File: src/rtl/regfile_probe_sequencer.sv
// ============================================================================
// Module      : regfile_probe_sequencer
// Description : Bring-up sequencer. It drives the CPU register file from the
//               board switches and push-button. A debounced press latches a
//               5-bit address and a mode, then runs either a write-then-check
//               or a plain read on the register file ports.
// Revision    : 1.0 - initial release
// ============================================================================
`default_nettype none

module regfile_probe_sequencer #(
  parameter int unsigned DEBOUNCE_CYCLES = 50000,
  parameter int unsigned RD_LAT          = 1,
  parameter logic [31:0] WRITE_DATA      = 32'h0000_0015
) (
  input  logic        clk,
  input  logic        rst_n,
  input  logic        switch0,
  input  logic        switch1,
  input  logic        switch2,
  input  logic        switch3,
  input  logic        button1,
  output logic [4:0]  rs1_addr,
  output logic [4:0]  rs2_addr,
  output logic [4:0]  rd_addr,
  output logic [31:0] wr_data,
  output logic        wr_en,
  input  logic [31:0] rd_data1,
  input  logic [31:0] rd_data2,
  output logic [31:0] display,
  output logic        pass,
  output logic        fail,
  output logic        busy
);

  localparam int unsigned    DB_W     = $clog2(DEBOUNCE_CYCLES);
  localparam logic [DB_W-1:0] DB_MAX  = DB_W'(DEBOUNCE_CYCLES - 1);
  localparam logic [3:0]     RD_LAT_C = 4'(RD_LAT);

  typedef enum logic [1:0] {
    S_IDLE  = 2'd0,
    S_WRITE = 2'd1,
    S_READ  = 2'd2,
    S_HOLD  = 2'd3
  } state_t;

  // Synchroniser stages; button idles released (1).
  logic [1:0]      btn_sync_q;
  logic [3:0]      sw_meta_q;
  logic [3:0]      sw_sync_q;

  // Debounce state.
  logic            db_q;
  logic            db_dly_q;
  logic [DB_W-1:0] db_cnt_q;

  // Sequencer state and registered outputs.
  state_t          state_q;
  logic [4:0]      addr_q;
  logic            mode_q;
  logic [3:0]      wait_q;
  logic [4:0]      rs1_addr_q;
  logic [4:0]      rs2_addr_q;
  logic [4:0]      rd_addr_q;
  logic [31:0]     wr_data_q;
  logic            wr_en_q;
  logic [31:0]     display_q;
  logic            pass_q;
  logic            fail_q;
  logic            busy_q;

  logic            w_btn_s;
  logic            w_press;
  logic [4:0]      w_addr;
  logic [31:0]     w_exp;
  logic            w_match;

  assign w_btn_s = btn_sync_q[1];
  // Single-cycle pulse on the debounced released->pressed transition.
  assign w_press = db_dly_q & ~db_q;
  assign w_addr  = {2'b00, sw_sync_q[2:0]};
  // x0 is hardwired to zero, so a write there must read back as zero.
  assign w_exp   = (addr_q == 5'd0) ? 32'd0 : WRITE_DATA;
  assign w_match = (rd_data1 == w_exp) && (rd_data2 == w_exp);

  // Two-flop synchronisers for the asynchronous board pins.
  always_ff @(posedge clk) begin
    if (!rst_n) begin
      btn_sync_q <= 2'b11;
      sw_meta_q  <= 4'd0;
      sw_sync_q  <= 4'd0;
    end else begin
      btn_sync_q <= {btn_sync_q[0], button1};
      sw_meta_q  <= {switch3, switch2, switch1, switch0};
      sw_sync_q  <= sw_meta_q;
    end
  end

  // Debounce: the level flips only after DEBOUNCE_CYCLES consecutive differing samples.
  always_ff @(posedge clk) begin
    if (!rst_n) begin
      db_q     <= 1'b1;
      db_dly_q <= 1'b1;
      db_cnt_q <= '0;
    end else begin
      db_dly_q <= db_q;
      if (w_btn_s != db_q) begin
        if (db_cnt_q == DB_MAX) begin
          db_q     <= w_btn_s;
          db_cnt_q <= '0;
        end else begin
          db_cnt_q <= db_cnt_q + DB_W'(1);
        end
      end else begin
        db_cnt_q <= '0;
      end
    end
  end

  // Sequencer FSM with registered register-file and status outputs.
  always_ff @(posedge clk) begin
    if (!rst_n) begin
      state_q    <= S_IDLE;
      addr_q     <= 5'd0;
      mode_q     <= 1'b0;
      wait_q     <= 4'd0;
      rs1_addr_q <= 5'd0;
      rs2_addr_q <= 5'd0;
      rd_addr_q  <= 5'd0;
      wr_data_q  <= 32'd0;
      wr_en_q    <= 1'b0;
      display_q  <= 32'd0;
      pass_q     <= 1'b0;
      fail_q     <= 1'b0;
      busy_q     <= 1'b0;
    end else begin
      wr_en_q <= 1'b0;
      case (state_q)
        S_IDLE: begin
          if (w_press) begin
            addr_q     <= w_addr;
            mode_q     <= sw_sync_q[3];
            rs1_addr_q <= w_addr;
            rs2_addr_q <= w_addr;
            rd_addr_q  <= w_addr;
            pass_q     <= 1'b0;
            fail_q     <= 1'b0;
            busy_q     <= 1'b1;
            wait_q     <= 4'd1;
            if (sw_sync_q[3] && (w_addr != 5'd0)) begin
              state_q   <= S_WRITE;
              wr_en_q   <= 1'b1;
              wr_data_q <= WRITE_DATA;
            end else begin
              state_q <= S_READ;
            end
          end
        end
        S_WRITE: begin
          state_q <= S_READ;
        end
        S_READ: begin
          if (wait_q == RD_LAT_C) begin
            display_q <= rd_data1;
            if (mode_q) begin
              pass_q <= w_match;
              fail_q <= ~w_match;
            end
            state_q <= S_HOLD;
          end else begin
            wait_q <= wait_q + 4'd1;
          end
        end
        S_HOLD: begin
          // A new sequence needs a release first.
          if (db_q) begin
            state_q <= S_IDLE;
            busy_q  <= 1'b0;
          end
        end
        default: begin
          state_q <= S_IDLE;
        end
      endcase
    end
  end

  assign rs1_addr = rs1_addr_q;
  assign rs2_addr = rs2_addr_q;
  assign rd_addr  = rd_addr_q;
  assign wr_data  = wr_data_q;
  assign wr_en    = wr_en_q;
  assign display  = display_q;
  assign pass     = pass_q;
  assign fail     = fail_q;
  assign busy     = busy_q;

endmodule

`default_nettype wire

File: config.mk
export PLATFORM = asap7
export DESIGN_NAME = regfile_probe_sequencer
export DESIGN_NICKNAME = d
export VERILOG_FILES = /design/src/rtl/regfile_probe_sequencer.sv
export SDC_FILE = /design/constraint.sdc
export NUM_CORES = 1
export LEC_CHECK = 0
export BUFFER_PORTS_ARGS = -buffer_cell BUFx4_ASAP7_75t_R
export CORE_UTILIZATION = 45
export CORNER = WC
export CTS_CLUSTER_SIZE = 30
export DETAILED_ROUTE_END_ITERATION = 16
export PLACE_DENSITY = 0.85
export SLEW_MARGIN = 15
export SYNTH_ARGS = -nofsm -noshare
export SYNTH_HDL_FRONTEND = slang
export SYNTH_SLANG_ARGS = --single-unit
File: constraint.sdc
# times in ps, capacitances in fF
create_clock -name clk -period 635 [get_ports clk]
set_input_delay 95.25 -clock clk [delete_from_list [all_inputs] [get_ports clk]]
set_output_delay 95.25 -clock clk [all_outputs]
set_load 0.5 [all_outputs]
==> Word-level counts from Yosys, hierarchy flattened <==
Cells that the tools add are included.
{ "word_totals": {"reg_bits": 75, "latch_bits": 0, "mem_bits_rw": 0, "romBits": 0, "inputBits": 71, "output_inout_bits": 83, "word_cells": 73, "mem_count": 0} }
{ "classes": {"n_addsub": 2, "mul": 0, "div_mod_pow": 0, "n_lt_le_gt_ge": 0, "eq_ne": 13, "n_shift": 0, "muxes": 20, "bitwise_logic": 5, "n_reduce_logical": 17} }
{ "op_table": {"columns": ["op", "count"], "rows": [
  ["32-bit by 5-bit equality test with 1-bit output", 2],
  ["16-bit by 1-bit adder with 16-bit output, second input constant", 1],
  ["16-bit equality test, second input constant", 1],
  ["3-bit AND reduction", 5],
  ["2-bit inequality test, second input constant", 5],
  ["1-bit 2-to-1 mux", 8],
  ["2-bit 2-to-1 mux", 4],
  ["4-bit 2-to-1 mux", 2],
  ["2-bit one-hot mux with 4 select lines", 1],
  ["4-bit one-hot mux with 2 select lines", 1],
  ["1-bit one-hot mux with 2 select lines", 3],
  ["2-bit AND reduction", 3],
  ["5-bit zero test", 1],
  ["5-bit 2-to-1 mux", 1],
  ["5-bit nonzero test", 1],
  ["4-bit by 1-bit adder with 4-bit output, second input constant", 1],
  ["2-bit equality test, second input constant", 2],
  ["4-bit by 1-bit equality test with 1-bit output, second input constant", 1],
  ["1-bit NOT", 4],
  ["4-bit AND reduction", 1],
  ["2-bit nonzero test", 2],
  ["3-bit OR reduction", 1],
  ["2-bit by 1-bit equality test with 1-bit output, second input constant", 1],
  ["1-bit logical AND", 2],
  ["3 further kinds", 3]
]} }

==> Longest topological paths before layout <==
Gate-level depths: netlist (run 1).
{ "logic_depth": {"word_depth": 8, "ltp_mapped": 7, "ltp_nobuf": 5} }

==> Worst setup path after synthesis (run 1) <==
Ideal clock, no wire load.
{ "synth_timing": {"path_type": "register to register", "from": "reg db_cnt_q[0]", "to": "reg db_cnt_q[15]", "setup_time_ps": 27.6, "arrival_time_ps": 435.7, "required_time_ps": 607.4, "setup_slack_ps": 171.7, "stages_incl_launch_ff": 6, "path_buffers": 0, "period_less_slack_ps": 463.3, "path_cell_list": "DFFHQNx1 OR5x2 OR5x1 OR5x1 XNOR2x1 AND2x4"} }
{ "synth_via": {"elab_chain_cells": 2, "elab_cells_between_ends": 3, "cone_classes": "1 x add/sub; 1 x eq/ne; 1 x reduce/logical"} }
{ "synth_rtl": {"columns": ["item", "line_no", "text"], "rows": [
  ["from (decl)", "55", "logic [DB_W-1:0] db_cnt_q;"],
  ["from (signal assigned)", "112", "db_cnt_q <= db_cnt_q + DB_W'(1);"],
  ["parallel branches: the longest is 2 deep, another holds 16-bit by 1-bit adder with 16-bit output", null, null]
]} }
Several ways; the timed one is not identified.
A chain may end at the register's enable or synchronous reset.

==> Final worst setup path (run 1) <==
Same ends and word-level chain as after synthesis.

==> results of run 1 <==
worst max path at each step:
stage / from / end / slack, ps / depth (start not counted)
global route: db_cnt_q[0] / db_cnt_q[14] / 144 / 5
detailed placement: db_cnt_q[0] / db_cnt_q[15] / 156 / 5
floorplan: db_cnt_q[0] / db_cnt_q[15] / 172 / 5
finish: db_cnt_q[0] / db_cnt_q[15] / 156 / 5
global placement: db_cnt_q[0] / db_cnt_q[15] / 163 / 5
CTS: db_cnt_q[0] / db_cnt_q[15] / 157 / 5
through the flow:
step	worst slack [ps]	area [sq um]	hold slack (ps)
2_1_floorplan	172	53.6	67.4
3_3_place_gp	163	61.1	67.7
3_5_place_dp	156	61.1	68.7
4_1_cts	157	63.2	40.0
5_1_grt	144	63.8	36.7
6_report	156	63.8	43.1
cell type report:
type | count | area [sq um] | share of cell area [%]
clock buffers | 12 | 1.76 | 2.77
clock inverters | 4 | 0.321 | 0.503
repair buffers | 122 | 12.8 | 20.1
multi-input cells | 205 | 20.8 | 32.6
well taps | 78 | 2.27 | 3.57
flip-flops and latches | 75 | 21.9 | 34.3
inverters | 55 | 2.41 | 3.77
tie cells | 35 | 1.53 | 2.40
layout by cell type (no fill, tap or decap), types with 5 or more instances in the layout:
cell type,n
BUFx4,127
DFFHQNx1,75
INVx1,55
NAND2x1,51
OA211x2,38
TIELOx1,35
OR4x1,20
AND3x1,16
NOR2x1,12
OR3x1,11
AND2x2,11
OR5x1,7
AND4x1,5
OAI21x1,5
per-layer routing:
| metal | GRT usage, % | wire [microns] |
|---|---|---|
| M7 | 0 | 0 |
| M6 | 0 | 0 |
| M2 | 16.1 | 363 |
| M4 | 2.79 | 112 |
| M5 | 4.19 | 79 |
| M3 | 12.0 | 399 |
Yosys cell counts, types with 3 or more instances:
master / number / share of area [%]
BUFx2: 95 / 13
DFFHQNx1: 75 / 42
INVx1: 55 / 4.6
NAND2x1: 51 / 8.6
OA211x2: 38 / 8.5
OR4x1: 20 / 3.9
AND3x1: 16 / 2.7
NOR2x1: 12 / 2.0
AND2x2: 11 / 1.8
OR3x1: 11 / 1.8
OR5x1: 7 / 1.6
AND4x1: 5 / 0.98
OAI21x1: 5 / 1.1
AO21x1: 4 / 0.67
XOR2x2: 4 / 1.2
AND3x2: 3 / 0.59
OA21x2: 3 / 0.59
OR2x2: 3 / 0.50
report_power, final:
part | switching [uW] | total (uW) | internal [uW]
Clock | 38.4 | 83.3 | 44.9
Combinational | 4.82 | 14.5 | 8.98
Sequential | 0.425 | 111 | 110
Total | 43.6 | 209 | 164
registers in the layout, summed over array words and instances (netlist names):
name,flops
state_q,2
mode_q,1
display,32
wr_en,1
busy,1
pass,1
db_cnt_q,16
btn_sync_q,2
fail,1
rd_addr,3
wr_data,1
db_q,1
wait_q,4
sw_meta_q,4
sw_sync_q,4
db_dly_q,1
critical path: cells and delay by family (launching register included):
kind / cells / cell delay, ps
flops: 1 / 110
xor+xnor: 1 / 25
simple gates: 4 / 327
cells by family (layout without fill, tap and decap cells):
| group | Yosys count | count (layout) | synth area share [%] |
|---|---|---|---|
| compound gates | 55 | 55 | 12.2 |
| other cells | 1 | 35 | 0.0840 |
| buf+inv | 150 | 193 | 17.9 |
| simple gates | 144 | 144 | 25.9 |
| xor+xnor | 6 | 6 | 1.88 |
| flops | 75 | 75 | 42.0 |
==> impl_metrics.env, run 1 <==
export IMPL_hold_path_class="input pin to flip-flop"
export IMPL_cp_common_cell="OR5x1"
export IMPL_tns_ps=0
export IMPL_root_buffer="BUFx4"
export IMPL_rr_startpoint="db_cnt_q[0]"
export IMPL_dp_hpwl_microns=748
export IMPL_clock_skew_ps=6.10
export IMPL_min_path_cells=2
export IMPL_rsz0062_at_grt="false"
export IMPL_clk_pin_slew_ps=35
export IMPL_clock_path_buffers=2
export IMPL_cts_setup_buffers=0
export IMPL_cts_sinks=75
export IMPL_drc_errors=0
export IMPL_ios=154
export IMPL_max_cap_viol_count=0
export IMPL_hold_buffers=0
export IMPL_finalMaxSlewViolations=0
export IMPL_layout_min_cycle_time_ps=479
export IMPL_dp_cells=568
export IMPL_diodes=0
export IMPL_syn_area_per_cell_sq_um=0.121
export IMPL_drt_wirelength_per_cell_microns=1.63
export IMPL_fillers=535
export IMPL_ir_drop_uv=1830
export IMPL_netlist_instances=431
export IMPL_gr_usage_all_layers_pct=7.05
export IMPL_worstSkewPairLatency_ps=91
export IMPL_yosys_warnings=1
export IMPL_grt_max_degree=65
export IMPL_ys_ff_latch=75
export IMPL_cts_buffers=9
export IMPL_setup_viol=0
export IMPL_period_share_pct=75.4
export IMPL_min_to="sw_meta_q[3]"
export IMPL_timing_fmax_mhz=2090
export IMPL_nNetsFinal=574
export IMPL_hold_violations=0
export IMPL_slew_headroom_pct=47.0
export IMPL_arrival_ps=555
export IMPL_worstSetupEndpointType="flip-flop"
export IMPL_dr_pass1_iters=4
export IMPL_crit_slowest_cell="DFFHQNx1"
export IMPL_startpoint_type="flip-flop"
export IMPL_ant_nets=0
export IMPL_yosysSeqAreaShare_pct=42.0
export IMPL_cpPeakStageDelay_ps=110
export IMPL_rr_endpoint="db_cnt_q[15]"
export IMPL_drtIter0Drc=94
export IMPL_vias=3607
export IMPL_fin_util_pct=56.6
export IMPL_fp_row_count=39
export IMPL_worstHoldStart="switch3"
export IMPL_cts_tree="done"
export IMPL_worstPathRequired_ps=711
export IMPL_synth_cell_types=31
export IMPL_syn_area_sq_um=52.1
export IMPL_tightest_slew_ps=170
export IMPL_power_density_mw_per_mm2=3270
export IMPL_die_x_microns=12.8
export IMPL_grt_pass1_vias=3511
export IMPL_h_tree_depth=3
export IMPL_wl_microns=955
export IMPL_cts_resized=0
export IMPL_place_gp_congestion=0.524
export IMPL_grt_pass1_wl_mm=1.53
export IMPL_power_leakage_uw=0.974
export IMPL_path_max_fanout=6
export IMPL_instances_no_fill=586
export IMPL_cp_cell_sequence="OR5x2 -> OR5x1 -> OR5x1 -> XNOR2x1 -> AND2x4"
export IMPL_r2r_cells=5
export IMPL_port_buffers=118
export IMPL_total_power_uw=209
export IMPL_die_area_sq_um=163
export IMPL_status="completed"
export IMPL_regToRegSetupSlack_ps=156
export IMPL_synthFlopType="DFFHQNx1"
export IMPL_die_height_microns=12.8
export IMPL_grt_overflow=0
export IMPL_start_util_pct=46.2
export IMPL_core_area_sq_um=113
export IMPL_viasPerCell=6.16
export IMPL_ys_async_sr_fraction_pct=0
export IMPL_critPathKind="flip-flop to flip-flop"
export IMPL_drive_gt1_share_pct=40.6
export IMPL_synthToLayoutAreaGrowth_pct=22.5
(Power assumes the default switching activity.)
==> run 2, diff against run 1 <==
ABC_AREA = 1   (was default)
PLACE_DENSITY = 0.83   (was 0.85)
clock period = 470 ps   (was 635 ps; I/O delays follow)
==> impl_metrics.env, run 2 <==
export IMPL_cts_sinks=75
export IMPL_fp_row_count=43
export IMPL_timing_fmax_mhz=2480
export IMPL_ant_nets=0
export IMPL_worstHoldStart="rst_n"
export IMPL_worstPathRequired_ps=543
export IMPL_startpoint_type="flip-flop"
export IMPL_gr_usage_all_layers_pct=7.38
export IMPL_max_cap_viol_count=0
export IMPL_slew_headroom_pct=49.0
export IMPL_nNetsFinal=715
export IMPL_setup_viol=0
export IMPL_cts_buffers=9
export IMPL_wl_mm=1.10
export IMPL_drt_wirelength_per_cell_microns=1.49
export IMPL_final_cell_mix="BUFx4 (127), INVx1 (103), DFFHQNx1 (75)"
export IMPL_syn_area_sq_um=61.6
export IMPL_hold_path_class="input pin to flip-flop"
export IMPL_min_path_cells=2
export IMPL_ys_async_sr_fraction_pct=0
export IMPL_drive_gt1_share_pct=33.1
export IMPL_path_max_fanout=64
export IMPL_vias=4238
export IMPL_die_height_microns=13.7
export IMPL_viasPerCell=5.77
export IMPL_fin_ws_ps=67.0
export IMPL_crit_slowest_cell="DFFHQNx1"
export IMPL_cts_tree="done"
export IMPL_tns_ps=0
export IMPL_power_leakage_uw=1.03
export IMPL_finalMaxSlewViolations=0
export IMPL_dp_hpwl_microns=906
export IMPL_period_share_pct=85.7
export IMPL_rr_startpoint="state_q[0]"
export IMPL_rsz0062_at_grt="false"
export IMPL_cp_cell_sequence="INVx2 -> NOR2x2 -> AND5x2 -> BUFx6f -> OA21x2"
export IMPL_status="completed"
export IMPL_cts_resized=0
export IMPL_arrival_ps=476
export IMPL_h_tree_depth=3
export IMPL_cts_setup_buffers=0
export IMPL_place_gp_congestion=0.538
export IMPL_rr_endpoint="display[28]"
export IMPL_layout_min_cycle_time_ps=403
export IMPL_power_density_mw_per_mm2=4100
export IMPL_netlist_instances=535
export IMPL_hold_violations=0
export IMPL_cpPeakStageDelay_ps=107
export IMPL_ios=154
export IMPL_grt_max_degree=65
export IMPL_critPathKind="flip-flop to flip-flop"
export IMPL_ys_ff_latch=75
export IMPL_clock_skew_ps=6.52
export IMPL_worstSetupEndpointType="flip-flop"
export IMPL_grt_pass1_wl_mm=1.83
export IMPL_worstSkewPairLatency_ps=93
export IMPL_syn_area_per_cell_sq_um=0.115
export IMPL_r2r_cells=5
export IMPL_post_dp_cell_area_sq_um=72.8
export IMPL_grt_overflow=0
export IMPL_tightest_slew_ps=163
export IMPL_yosys_warnings=1
export IMPL_netlist_top_cells_area="DFFHQNx1 (35%), NOR2x1 (10%), AOI21x1 (8.5%), NAND2x1 (7.8%), INVx1 (7.4%)"
export IMPL_hold_buffers=0
export IMPL_grt_pass1_vias=4258
export IMPL_synthTopCellsByCount="INVx1 (104), DFFHQNx1 (75), NOR2x1 (71)"
export IMPL_synth_top_area_share_pct=35.5
export IMPL_clock_path_buffers=2
export IMPL_final_common_cell="BUFx4"
export IMPL_diodes=0
export IMPL_synthToLayoutAreaGrowth_pct=22.1
export IMPL_min_to="btn_sync_q[1]"
export IMPL_core_area_sq_um=135
export IMPL_ir_drop_uv=1850
export IMPL_synth_cell_types=36
export IMPL_synth_most_common_cell="INVx1"
export IMPL_die_x_microns=13.7
export IMPL_root_buffer="BUFx4"
export IMPL_synthFlopType="DFFHQNx1"
export IMPL_clk_pin_slew_ps=37
export IMPL_start_util_pct=45.5
export IMPL_drc_errors=0
export IMPL_die_area_sq_um=188
export IMPL_cp_startpoint="state_q[0]"
export IMPL_dr_pass1_iters=2
export IMPL_dpl_worst_slack_ps=80.9
export IMPL_regToRegSetupSlack_ps=67
export IMPL_yosys_area_top_type="DFFHQNx1"
export IMPL_drtIter0Drc=52
export IMPL_largest_reg_flops=32
export IMPL_total_power_uw=308
export IMPL_yosysSeqAreaShare_pct=35.5
export IMPL_final_area_sq_um=75.2
export IMPL_port_buffers=118
export IMPL_crit_buf_inv=2
export IMPL_cpLargestDelayFamily="flip-flops"
[run 2: stage by stage]
step                util [%]  hold slack [ps]  std cells
floorplan                  -             67.4        569
global placement        53.8             68.0        719
detailed placement      53.8             68.2        719
CTS                     55.5             10.0        735
global route            55.5             5.03        735
finish                  55.5             12.5        735
[run 2: power breakdown]
group | switching, uW | leakage [uW] | internal (uW)
Combinational | 15.0 | 0.793 | 16.3
Sequential | 0.556 | 0.193 | 149
Clock | 53.9 | 0.0447 | 72.7
[run 2: cells by family after synthesis]
group           count (synthesis)  synth area share [%]
other cells                     1                0.0710
buf+inv                       167                  16.5
compound gates                106                  18.5
flops                          75                  35.5
simple gates                  185                  29.1
xor+xnor                        1                 0.260
[run 2: worst max-delay path by stage]
stage                              to  slack (ps)  cells past startpoint
final                     display[28]          67                      5
after global routing       display[0]          63                      5
after CTS                 display[17]          79                      5
after detailed placement  display[27]          81                      5
after global placement    display[26]          89                      5
after floorplan           db_cnt_q[9]         111                      7
[run 2: final cells by class]
type | count | area, sq um
Clock buffer | 13 | 2.11
Multi-Input combinational cell | 292 | 29.5
Clock inverter | 3 | 0.248
Sequential cell | 75 | 21.9
Timing Repair Buffer | 122 | 12.5
Tie cell | 35 | 1.53
Inverter | 109 | 4.91
Fill cell | 689 | 60.2
Tap cell | 86 | 2.51
[run 2: per-layer routing]
metal  track usage, %  up-vias  routed length, microns
M7                  0        -                       0
M6                  0        0                       0
M5               3.85        0                      82
M4               2.58      107                      87
M3               14.1      236                     499
M2               15.7     2122                     426
M1                  -     1773                       -
==> run 3, diff against run 2 <==
REMOVE_ABC_BUFFERS = 1   (was default)
==> impl_metrics.env, run 3 (synthesis gave the netlist of run 2 again) <==
export IMPL_grt_pass1_wl_mm=1.87
export IMPL_arrival_ps=490
export IMPL_startpoint_type="flip-flop"
export IMPL_dr_wl_m4_microns=90
export IMPL_top_layer="M5"
export IMPL_clock_skew_ps=6.02
export IMPL_die_area_sq_um=188
export IMPL_start_util_pct=45.5
export IMPL_hold_path_class="input pin to flip-flop"
export IMPL_synthToLayoutAreaGrowth_pct=21.8
export IMPL_path_max_fanout=13
export IMPL_root_buffer="BUFx4"
export IMPL_ir_drop_uv=1900
export IMPL_ant_nets=0
export IMPL_clk_pin_slew_ps=41
export IMPL_combPwrFrac_pct=11.6
export IMPL_core_area_sq_um=135
export IMPL_worstHoldStart="rst_n"
export IMPL_rr_startpoint="db_q"
export IMPL_finalMaxSlewViolations=0
export IMPL_final_cell_mix="BUFx4 (127), INVx1 (103), DFFHQNx1 (75)"
export IMPL_port_buffers=118
export IMPL_nNetsFinal=716
export IMPL_wl_mm=1.13
export IMPL_drive_gt1_share_pct=33.2
export IMPL_largest_reg_flops=32
export IMPL_die_x_microns=13.7
export IMPL_cp_cell_sequence="OA21x2 -> OA21x2 -> INVx1 -> AOI21x1 -> INVx1 -> AOI21x1"
export IMPL_h_tree_depth=3
export IMPL_p_seq_share_pct=53.8
export IMPL_cpPeakStageDelay_ps=116
export IMPL_place_gp_congestion=0.589
export IMPL_regToRegSetupSlack_ps=50
export IMPL_die_height_microns=13.7
export IMPL_cts_resized=0
export IMPL_fin_hold_ws_ps=12.4
export IMPL_dpl_worst_slack_ps=48.0
export IMPL_switching_share_pct=27.5
export IMPL_fp_row_count=43
export IMPL_status="completed"
export IMPL_viasPerCell=5.76
export IMPL_internal_power_uw=200
export IMPL_cts_buffers=9
export IMPL_layout_min_cycle_time_ps=420
export IMPL_dr_wl_m3_microns=518
export IMPL_hold_buffers=0
export IMPL_power_density_mw_per_mm2=3690
export IMPL_pwr_share_clk_pct=34.6
export IMPL_grt_pass1_vias=4158
export IMPL_worstPathRequired_ps=540
export IMPL_clock_path_buffers=2
export IMPL_period_share_pct=89.3
export IMPL_diodes=0
export IMPL_timing_fmax_mhz=2380
export IMPL_cts_sinks=75
export IMPL_r2r_cells=6
export IMPL_hold_violations=0
export IMPL_dr_pass1_iters=3
export IMPL_vias=4243
export IMPL_drtIter0Drc=90
export IMPL_drc_errors=0
export IMPL_grt_overflow=0
export IMPL_power_leakage_uw=1.02
export IMPL_min_path_cells=2
export IMPL_fillers=717
export IMPL_gr_usage_all_layers_pct=7.52
export IMPL_tightest_slew_ps=145
export IMPL_worstSetupEndpointType="flip-flop"
export IMPL_switchingPower_uw=76.2
export IMPL_worstSkewPairLatency_ps=93
export IMPL_dp_hpwl_microns=935
export IMPL_drt_wirelength_per_cell_microns=1.54
export IMPL_fin_ws_ps=50.1
export IMPL_grt_max_degree=22
export IMPL_slew_headroom_pct=54.7
export IMPL_rr_endpoint="db_cnt_q[15]"
export IMPL_rsz0062_at_grt="false"
export IMPL_cts_tree="done"
export IMPL_critPathKind="flip-flop to flip-flop"
export IMPL_min_to="btn_sync_q[1]"
export IMPL_cts_setup_buffers=0
export IMPL_final_common_cell="BUFx4"
export IMPL_crit_slowest_cell="DFFHQNx1"
export IMPL_wl_m2_microns=448
export IMPL_max_cap_viol_count=0
export IMPL_setup_viol=0
export IMPL_ios=154
[run 3: metrics by stage]
| stage | cells | instance area (sq um) | TNS, ps | total power (uW) | util [%] |
|---|---|---|---|---|---|
| after CTS | 736 | 75.0 | 0 | 278 | 55.4 |
| final | 736 | 75.0 | 0 | 277 | 55.4 |
| after detailed placement | 720 | 73.0 | 0 | 187 | 53.9 |
| after global routing | 736 | 75.0 | 0 | 284 | 55.4 |
| after floorplan | 511 | 57.8 | -930 | 172 | - |
| after global placement | 720 | 73.0 | 0 | 187 | 53.9 |
[run 3: worst max path at each step]
| stage | from | endpoint | slack (ps) | depth (start not counted) |
|---|---|---|---|---|
| floorplan | rst_n | btn_sync_q[0] | -44 | 2 |
| global placement | rst_n | db_cnt_q[13] | 57 | 7 |
| detailed placement | rst_n | db_cnt_q[15] | 48 | 7 |
| CTS | db_q | db_cnt_q[15] | 45 | 6 |
| global route | db_q | db_cnt_q[15] | 26 | 6 |
| finish | db_q | db_cnt_q[15] | 50 | 6 |
[run 3: critical path: cells and delay by family, from the launching register on]
family                 cells  cell delay, ps
buffers and inverters      2              93
flip-flops                 1             116
AO/OA/AOI/OAI              4             186
[run 3: per-layer routing]
| metal | GRT usage, % | vias to the layer above |
|---|---|---|
| M1 | - | 1775 |
| M3 | 14.2 | 238 |
| M6 | 0 | 0 |
| M4 | 2.96 | 97 |
| M5 | 3.56 | 0 |
| M7 | 0 | - |
| M2 | 16.3 | 2133 |
[run 3: final cells by class]
| class | count | area [sq um] | area share, % |
|---|---|---|---|
| clock inverter | 7 | 1.15 | 1.53 |
| inverter | 109 | 4.91 | 6.55 |
| tap | 86 | 2.51 | 3.34 |
| clock buffer | 9 | 0.919 | 1.22 |
| sequential | 75 | 21.9 | 29.1 |
| tie | 35 | 1.53 | 2.04 |
| timing repair buffer | 123 | 12.6 | 16.8 |
| multi-input combinational | 292 | 29.5 | 39.3 |
[run 3: power by group through the flow]
stage | combinational, uW | clock [uW] | sequential (uW)
finish | 32.1 | 95.7 | 149
floorplan | 16.6 | 0 | 155
global placement | 31.5 | 0 | 155
global route | 34.0 | 101 | 149
detailed placement | 32.0 | 0 | 155
CTS | 32.1 | 96.8 | 149
